===== config.mk =====
export PLATFORM = ihp-sg13g2
export DESIGN_NAME = fetch_queue
export DESIGN_NICKNAME = d
export VERILOG_FILES = /design/src/rtl/fetch_queue.sv
export SDC_FILE = /design/constraint.sdc
export NUM_CORES = 1
export LEC_CHECK = 0
export ABC_AREA = 0
export ABC_CLOCK_PERIOD_IN_PS = 1350
export CAP_MARGIN = 10
export CORE_MARGIN = 30
export CORE_UTILIZATION = 50
export DETAILED_ROUTE_END_ITERATION = 10
export DONT_BUFFER_PORTS = 1
export PLACE_DENSITY_LB_ADDON = 0.08
export SETUP_SLACK_MARGIN = 0.4
export SLEW_MARGIN = 20
export SYNTH_ARGS = -nofsm -noshare
export SYNTH_HDL_FRONTEND = slang
export SYNTH_SLANG_ARGS = --single-unit

===== constraint.sdc =====
create_clock -name clk -period 1.35 [get_ports clk]
set_clock_uncertainty 0.1 [all_clocks]
set_input_delay 0.0675 -clock clk [delete_from_list [all_inputs] [get_ports clk]]
set_output_delay 0.0675 -clock clk [all_outputs]
set_load 0.005 [all_outputs]

===== src/rtl/fetch_queue.sv =====
// Show-ahead circular instruction fetch queue with valid/ready on both sides.
// Pointers carry an extra wrap bit so full and empty are distinguishable.
module fetch_queue #(
   parameter int DATA_W    = 32,
   parameter int DEPTH     = 8,
   parameter int AF_MARGIN = 1
) (
   input  logic                       clk,
   input  logic                       rst,
   input  logic                       flush,
   input  logic                       enq_valid,
   input  logic [DATA_W-1:0]          enq_data,
   output logic                       enq_ready,
   output logic                       deq_valid,
   output logic [DATA_W-1:0]          deq_data,
   input  logic                       deq_ready,
   output logic [$clog2(DEPTH+1)-1:0] count,
   output logic                       empty,
   output logic                       full,
   output logic                       almost_full
);

   localparam int AW = $clog2(DEPTH);
   localparam int CW = $clog2(DEPTH+1);

   logic [AW:0]       head;
   logic [AW:0]       tail;
   logic [DATA_W-1:0] mem [DEPTH];
   logic              do_enq;
   logic              do_deq;

   assign empty = (head == tail);
   assign full  = (head[AW-1:0] == tail[AW-1:0]) && (head[AW] != tail[AW]);
   assign count = CW'(tail - head);
   assign almost_full = (count >= CW'(DEPTH - AF_MARGIN));

   // Ready depends only on registered state, never on deq_ready.
   assign enq_ready = !full;
   assign deq_valid = !empty;
   assign deq_data  = empty ? '0 : mem[head[AW-1:0]];

   assign do_enq = enq_valid && enq_ready && !flush;
   assign do_deq = deq_valid && deq_ready && !flush;

   always_ff @(posedge clk or negedge rst) begin
      if (!rst) begin
         head <= '0;
         tail <= '0;
      end else if (flush) begin
         head <= '0;
         tail <= '0;
      end else begin
         if (do_enq) tail <= tail + 1'b1;
         if (do_deq) head <= head + 1'b1;
      end
   end

   // Payload storage carries no reset; only pointers are architectural.
   always_ff @(posedge clk) begin
      if (do_enq && rst) mem[tail[AW-1:0]] <= enq_data;
   end

endmodule


After elaboration in Yosys (flattened, before gate mapping)

Memories as Yosys holds them, arrays and structs flattened.
Index checks and enable logic that the tools add are counted.

Register bits after elaboration: 8
Bits in latches: 0
Bits in writable memories: 256
Memory bits (read-only): 0
Word-level logic and storage cells: 28
Memories kept: 1

Add/subtract/negate cells: 3
Multipliers: 0
Divide/modulo/power cells: 0
$lt $le $gt $ge: 1
Eq/ne operators: 3
Shifts and indexed selects: 0
Mux-type cells: 7
Bitwise gates (word level): 0
Reduce and logical (&&, ||, !) cells: 11

Memories:

| memory | words | bits a word | read ports | clocked after Yosys merged registers in | wr ports | RTL line | RTL |
|---|---|---|---|---|---|---|---|
| mem    | 8     | 32          | 1          | 0                                       | 1        | 28       | `logic [DATA_W-1:0] mem [DEPTH];` |

Operator list:

| cell                                                              | number |
|---|---|
| 2-to-1 mux 32 bit                                                 | 1 |
| 2-to-1 mux 4 bit                                                  | 4 |
| adder 4 x 1 -> 4 bit, second input constant                       | 2 |
| logical AND 1 bit                                                 | 6 |
| equality test 4 bit                                               | 1 |
| greater-or-equal comparator 4 x 3 -> 1 bit, second input constant | 1 |
| nonzero test 2 bit                                                | 2 |
| subtractor 4 bit                                                  | 1 |
| equality test 3 bit                                               | 1 |
| zero test 1 bit                                                   | 3 |
| 2-to-1 mux 1 bit                                                  | 2 |
| != test 1 bit                                                     | 1 |

Depth between registers and ports, before layout

Gate-level depths: netlist of run 1.

Word-level depth: 8
Mapped depth: 9
Depth with buffers taken out: 7

Worst setup path after synthesis of run 1

OpenSTA, ideal clock, no wires.

Path kind: reg-to-reg
Start point: reg head[2]
End point: mem mem[0][10]
Library setup time: 122 ps
Data arrival time: 1132 ps
Required time: 1128 ps
Path slack: -5 ps
Cell stages (with the launch flop): 10
Path buffers: 4
Cell sequence: dfrbpq_1 > buf_4 > xnor2_1 > and4_1 > buf_4 > nor3_2 > and2_1 > buf_4 > buf_8 > mux2_1

Word-level cells in the longest chain between the ends: 8

RTL lines:

| element                                | RTL line | RTL |
|---|---|---|
| start: declaration                     | 26       | `logic [AW:0] head;` |
| start signal: assignment               | 54       | `if (do_deq) head <= head + 1'b1;` |
| equality test 3 bit                    | 33       | `assign full = (head[AW-1:0] == tail[AW-1:0]) && (head[AW] != tail[AW]);` |
| logical AND 1 bit                      | 33       |  |
| named net full                         | 19       | `output logic full,` |
| zero test 1 bit                        | 38       | `assign enq_ready = !full;` |
| logical AND 1 bit (2 in series)        | 42       | `assign do_enq = enq_valid && enq_ready && !flush;` |
| logical AND 1 bit                      | 60       | `if (do_enq && rst) mem[tail[AW-1:0]] <= enq_data;` |
| 2-to-1 mux 1 bit                       | 60       |  |
| 2-to-1 mux 1 bit (not written as such) | 60       |  |
| end: declaration                       | 28       |  |

The timed path passes the listed nets, and every way through them passes these cells.

Worst setup path after layout of run 1

Start point: reg head[2]
End point: out deq_valid

Word-level cells in the longest chain between the ends: 2

RTL lines:

| element             | RTL line | RTL |
|---|---|---|
| equality test 4 bit | 32       | `assign empty = (head == tail);` |
| zero test 1 bit     | 39       | `assign deq_valid = !empty;` |
| end: declaration    | 14       | `output logic deq_valid,` |

Every way passes these cells.

==> summary.md, run 1 <==
| Metric | Value |
|---|---|
| Outcome | finished, violations left |
| Failing checks | setup timing |
| H-tree Lvls | 3 |
| RSZ-0062 raised after global routing | true |
| CP max stage delay | 0.21 ns |
| Reg2Reg Depth | 10 |
| Initial core utilization | approximately 50% |
| Syn avg cell area | ~27 um2 |
| Wire length on Metal2 | about 22000 um |
| Initial antenna violation count | 0 |
| HP Class | input port to flip-flop |
| Die height | 273 um |
| Main synth FF type | dfrbpq_1 |
| Routed Antenna Nets | 0 |
| Final-report setup violation count | around 300 |
| Final Critical Period | roughly 1.5 ns |
| Synth-to-Final Area Change | 34.7% |
| IO buf count | 0 |
| Placer Congestion | slightly below 0.5 |
| Leak Pwr | between 1000 and 1500 nW |
| Share of cells above drive strength 1 | between 10% and 20% |
| Metal3 routed WL | around 19000 um |
| Reg2Reg Setup Slack | -0.13 ns |
| Setup TNS | -26.12 ns |
| Maximum capacitance violations | 0 |
| CP required | 1.18 ns |
| Initial drt markers | 240 |
| Slowest cell on crit path | dfrbpq_2 |
| Slew Limit Fails | 0 |
| Crit path cell chain | buf_1 > xor2_1 > nor4_2 > buf_2 > buf_8 > inv_8 > buf_1 > buf_2 |
| Antenna cells | 0 |
| Drt total wl | ~41000 um |
| Slew Limit Headroom | 89.0% |
| Post-place setup slack | -0.0549 ns |
| Total track usage | approximately 7.3% |
| Clock transition at path regs | roughly 0.030 ns |
| Max Freq | approximately 670 MHz |
| Largest net degree at the start of global routing | 9 |
| Worst r2r src | head[1] |
| Post-layout total power | between 0.02 and 0.025 W |
| Syn Inst Count | 846 |
| Fin crit share | 111% |
| Post-synth top area share | 57.0% |
| Final HPWL DP | just under 30000 um |
| Worst-Margin Slew | between 0.2 and 0.3 ns |
| First-pass DRT Iterations | 4 |
| Floorplan row count | 56 |
| Clock root buffer | buf_8 |
| Mapped Area | roughly 23000 um2 |
| Well Taps | 0 |
| Hold Vio Cnt, Final | 0 |
| Buf/Inv on CP | 6 |
| Hold path startpoint | enq_valid |
| Drc violations | 0 |
| CORE AREA | 45000 um2 |
| Worst Hold End | mem[6][2] |
| Critical path capture point type | output pin |
| Clock Latency Late Sink | 0.30 ns |
| Post-synth top area cell | dfrbpq_1 |
| Overflow after GRT | 0 |
| Clock sink count | roughly 260 |
| CP arrival | between 1 and 1.5 ns |
| Post-route setup slack | -0.143 ns |
| Flops & latches, synth | ~260 |
| Max Buffers Root-to-Sink | 3 |
| Synth warn | 1 |
| Top cells by area, synth | dfrbpq_1 57%, mux2_1 20%, mux4_1 11% |
| Maximum VDD drop | around 0.013 V |
| First-pass GRT wire length | 61600 um |
| # IOs | just under 80 |
| Vias in the first global route | approximately 8200 |
| Crit Path Class | flip-flop to output pin |
| Total CTS buffers | 42 |
| Vias/cell | about 5.7 |
| CP Max Fanout | 4 |
| Dominant cell by count in the synthesized netlist | dfrbpq_1 |
| Synth cell types | 28 |
| Chip width | about 270 um |
| Via Count | around 7200 |
| Post-synthesis sequential area ratio | between 50% and 60% |
| Hold depth | 6 |
| Crit path max-delay family | buffers and inverters |
| Reg-to-Reg End | mem[4][8] |
| Most frequent cells after synthesis | 264 x dfrbpq_1, 256 x mux2_1, 64 x mux4_1, 56 x buf_1, 38 x nand2_1 |
| Worst Setup Start Kind | flip-flop |
| CTS tree | built |
| P per Cell Area | 750 nW/um2 |
| WL per Instance | roughly 32 um |
| Max-fanout violation count | 0 |
| NumNets Final | between 1000 and 1500 |
| Metal4 wire len | around 480 um |
| Die area | around 75000 um2 |
## stage by stage
step	std cells	hold WS (ns)	instance area, um2	utilization (%)
global placement	1147	0.0411	25300	56.3
CTS	1268	0.148	30200	67.0
detailed placement	1147	0.0420	25300	56.3
floorplan	1101	0.0645	24700	-
global route	1277	0.208	30600	67.9
finish	1277	0.212	30600	67.9
## state kept, by name (all words and copies together) (netlist names)
signal / flops
head: 4
tail: 4
mem: 256
## kinds of logic after synthesis
logic type                after synthesis  synth area share [%]
AOI/OAI and AO/OA                      36                  1.46
and+or+nand+nor                       111                  4.23
other                                   1                0.0320
muxes                                 320                  31.2
xor gates and xnor gates               17                  1.09
DFF                                   264                  57.0
buffers and inverters                  97                  4.95
## tightest hold or removal path, cell delays in order
cell      delay (ns)
nand3b_1        0.06
nor3_2          0.07
nand3_1         0.08
buf_8           0.11
buf_16          0.08
mux2_1          0.09
## placed cells by master, fill, tap and decap left out, types with 5 or more instances in the layout
master         instances
dfrbpq_2               5
xnor2_1               10
buf_8                 67
mux2_1               256
nor2_1                10
buf_2                 28
nand2b_1              32
tiehi                256
dfrbpq_1             259
dlygate4sd3_1         36
nor2b_1                5
nand2_2                9
mux4_1                64
buf_4                 11
a21oi_2               33
xor2_1                 7
buf_16                88
buf_1                 39
nand2_1               34
## where the power goes
part	switching [W]	internal, W
clock	0.00238	0.00477
sequential	0.000347	0.0119
combinational	0.00137	0.00212
## how the worst max path moves through the flow
| stage | cells after the start | to | startpoint |
|---|---|---|---|
| 3_3_place_gp | 5 | deq_data[9] | head[2] |
| 4_1_cts | 8 | deq_data[5] | head[1] |
| 3_5_place_dp | 5 | deq_data[9] | head[2] |
| 6_report | 8 | deq_valid | head[2] |
| 5_1_grt | 9 | deq_data[5] | head[0] |
| 2_1_floorplan | 9 | mem[0][10] | head[2] |
## timing repair
item / CTS / global route
resized for setup: 207 / 38
cloned: 0 / 0
endpoints found under the setup margin: 305 / 305
hold buffers: 36 / 0
hold endpoints to repair: 272 / 0
setup buffers: 36 / 9
pin swaps: 21 / 16
## layout make-up
cell class,count,area [um2]
Fill cell,1834,14400
Inverter,4,52.6
Timing Repair Buffer,220,4830
Sequential cell,264,12900
Clock buffer,49,2030
Multi-Input combinational cell,484,8860
Tie cell,256,1860
## metal layers
metal	vias to the layer above	part of all wire, %	GRT usage [%]
Metal1	3921	-	-
Metal2	3254	53	17.5
Metal3	54	46	12.2
Metal4	0	1.2	0
Metal5	-	0	0
Note: power is estimated with default switching activity, not from simulation.
==> run 2: changes to the inputs <==
- CORE_UTILIZATION: 50 -> 55
- RECOVER_POWER: unset -> 50
==> summary.md, run 2 (synthesis results as in run 1) <==
| Metric | Value |
|---|---|
| Outcome | finished, violations left (unchanged) |
| Failing checks | setup timing (unchanged) |
| CTS tree | built (unchanged) |
| Maximum capacitance violations | 0 (unchanged) |
| Critical path capture point type | flip-flop (was output pin) |
| Placed cells | 1142 (was 1147) |
| Overflow after GRT | 0 (unchanged) |
| # IOs | 78 (unchanged) |
| Fin crit share | 113% (was 111%) |
| Drc violations | 0 (unchanged) |
| Final Critical Period | 1.53 ns (was 1.49 ns) |
| HP Class | flip-flop to flip-flop (was input port to flip-flop) |
| Clock root buffer | buf_8 (unchanged) |
| IO buf count | 0 (unchanged) |
| Slew Limit Fails | 0 (unchanged) |
| First-pass GRT wire length | 62300 um (was 61600 um) |
| Slowest cell on crit path | dfrbpq_2 (unchanged) |
| Reg-to-Reg End | mem[6][10] (was mem[4][8]) |
| Worst Setup Start Kind | flip-flop (unchanged) |
| Final HPWL DP | 28400 um (was 29300 um) |
| NumNets Final | 1314 (was 1309) |
| Clock transition at path regs | 0.03 ns (about the same) |
| Fin area | 30800 um2 (was 30600 um2) |
| CP required | 1.43 ns (was 1.18 ns) |
| H-tree Lvls | 3 (unchanged) |
| RSZ-0062 raised after global routing | true (unchanged) |
| Hold depth | 1 (was 6) |
| Crit path max-delay family | buffers and inverters (unchanged) |
| Chip width | 263 um (was 273 um) |
| Drt total wl | 41600 um (was 40900 um) |
| Total CTS buffers | 42 (unchanged) |
| Antenna cells | 0 (unchanged) |
| Final hold slack | 0.214 ns (was 0.212 ns) |
| Most frequent cells in the layout | 259 x dfrbpq_1, 256 x mux2_1, 256 x tiehi, 91 x buf_16, 74 x buf_8 (was 259 x dfrbpq_1, 256 x mux2_1, 256 x tiehi, 88 x buf_16, 67 x buf_8) |
| CP max stage delay | 0.19 ns (was 0.21 ns) |
| Post-place setup slack | -0.154 ns (was -0.0549 ns) |
| Area of placed instances | 25400 um2 (was 25300 um2) |
| Hold Vio Cnt, Final | 0 (unchanged) |
| Initial antenna violation count | 0 (unchanged) |
| Initial drt markers | 339 (was 240) |
| Final Non-Filler Cells | 1282 (was 1277) |
| P per Cell Area | 745 nW/um2 (was 750 nW/um2) |
| Reg2Reg Setup Slack | -0.18 ns (was -0.13 ns) |
| Well Taps | 0 (unchanged) |
| Most common cell after layout, fill and taps aside | dfrbpq_1 (unchanged) |
| Post-Route Utilization | 76.0% (was 67.9%) |
| CP Max Fanout | 8 (was 4) |
| Placer Congestion | 0.511 (was 0.496) |
| Post-route setup slack | -0.180 ns (was -0.143 ns) |
| Clock sink count | 264 (unchanged) |
| Via Count | 7442 (was 7229) |
| Hold path startpoint | mem[4][20] (was enq_valid) |
| CP dominant cell by count | buf_1 |
| Largest net degree at the start of global routing | 9 (unchanged) |
| Max Freq | 653 MHz (was 670 MHz) |
| Max Buffers Root-to-Sink | 3 (unchanged) |
| Die height | 263 um (was 273 um) |
| Vias/cell | 5.80 (was 5.66) |
| Slew Limit Headroom | 89.1% (was 89.0%) |
| CP arrival | 1.61 ns (was 1.33 ns) |
| Leak Pwr | 934 nW (was 1210 nW) |
| Worst Hold End | mem[4][20] (was mem[6][2]) |
| Routed Antenna Nets | 0 (unchanged) |
| Initial core utilization | 55.9% (was 50.4%) |
| Worst r2r src | tail[1] (was head[1]) |
| Maximum VDD drop | 0.0147 V (was 0.0134 V) |
| CORE AREA | 40600 um2 (was 45000 um2) |
| Share of cells above drive strength 1 | 20.7% (was 19.9%) |
| WL per Instance | 32.4 um (was 32.0 um) |
| Buf/Inv on CP | 5 (was 6) |
| Die area | 69200 um2 (was 74500 um2) |
| Vias in the first global route | 8326 (was 8192) |
| Max-fanout violation count | 0 (unchanged) |
| Synth-to-Final Area Change | 35.9% (was 34.7%) |
| Largest register FFs | 256 (unchanged) |
| Clock Latency Late Sink | 0.30 ns (about the same) |
| Crit Path Class | flip-flop to flip-flop (was flip-flop to output pin) |
| Worst-Margin Slew | 0.274 ns (was 0.276 ns) |
| First-pass DRT Iterations | 5 (was 4) |
| Crit path cell chain | buf_1 > buf_1 > xnor2_1 > and4_2 > nor3_2 > nand3_1 > buf_2 > buf_8 > buf_16 > mux2_1 (was buf_1 > xor2_1 > nor4_2 > buf_2 > buf_8 > inv_8 > buf_1 > buf_2) |
| Reg2Reg Depth | 10 (unchanged) |
| Total track usage | 7.82% (was 7.30%) |
| Floorplan row count | 53 (was 56) |
| Final-report setup violation count | 302 (was 299) |
==> run 2: final cells by class <==
cell class,instances,area (um2)
inverters,4,41.7
clock buffers,49,2030
multi-input cells,484,8880
tie cells,256,1860
repair buffers,225,5090
fillers,1411,9740
flip-flops and latches,264,12900
==> run 2: worst max path at each step <==
stage	from	to	slack [ns]	cells past startpoint
2_1_floorplan	head[2]	mem[0][10]	0.006	9
3_3_place_gp	head[0]	deq_data[6]	-0.17	7
3_5_place_dp	head[0]	deq_data[6]	-0.15	7
4_1_cts	head[0]	deq_data[0]	-0.11	8
5_1_grt	head[0]	deq_data[31]	-0.27	8
6_report	tail[1]	mem[6][10]	-0.18	10
==> run 2: timing repair <==
item,4_1_cts,5_1_grt
resized for setup,233,37
hold buffers,36,0
hold endpoints to repair,272,0
endpoints found under the setup margin,305,305
pin swaps,29,14
setup buffers,44,11
==> run 2: stage by stage <==
stage | setup TNS, ns | total power (W)
after global placement | -0.924 | 0.0148
after CTS | -2.89 | 0.0229
final | -40.05 | 0.0230
after detailed placement | -1.42 | 0.0148
after floorplan | 0 | 0.0141
after global routing | -52.89 | 0.0236
==> run 2: layer usage <==
| layer | global-route usage [%] | wire, um | vias to the layer above |
|---|---|---|---|
| Metal1 | - | - | 3927 |
| Metal5 | 0 | 0 | - |
| Metal4 | 0 | 398 | 0 |
| Metal2 | 18.9 | 22700 | 3456 |
| Metal3 | 12.9 | 18500 | 59 |
==> run 2: power by group <==
| part | total (W) | switching (W) | internal [W] |
|---|---|---|---|
| clock network | 0.00712 | 0.00234 | 0.00477 |
| logic | 0.00357 | 0.00142 | 0.00215 |
| registers | 0.0123 | 0.000342 | 0.0119 |
| total | 0.0230 | 0.00410 | 0.0189 |
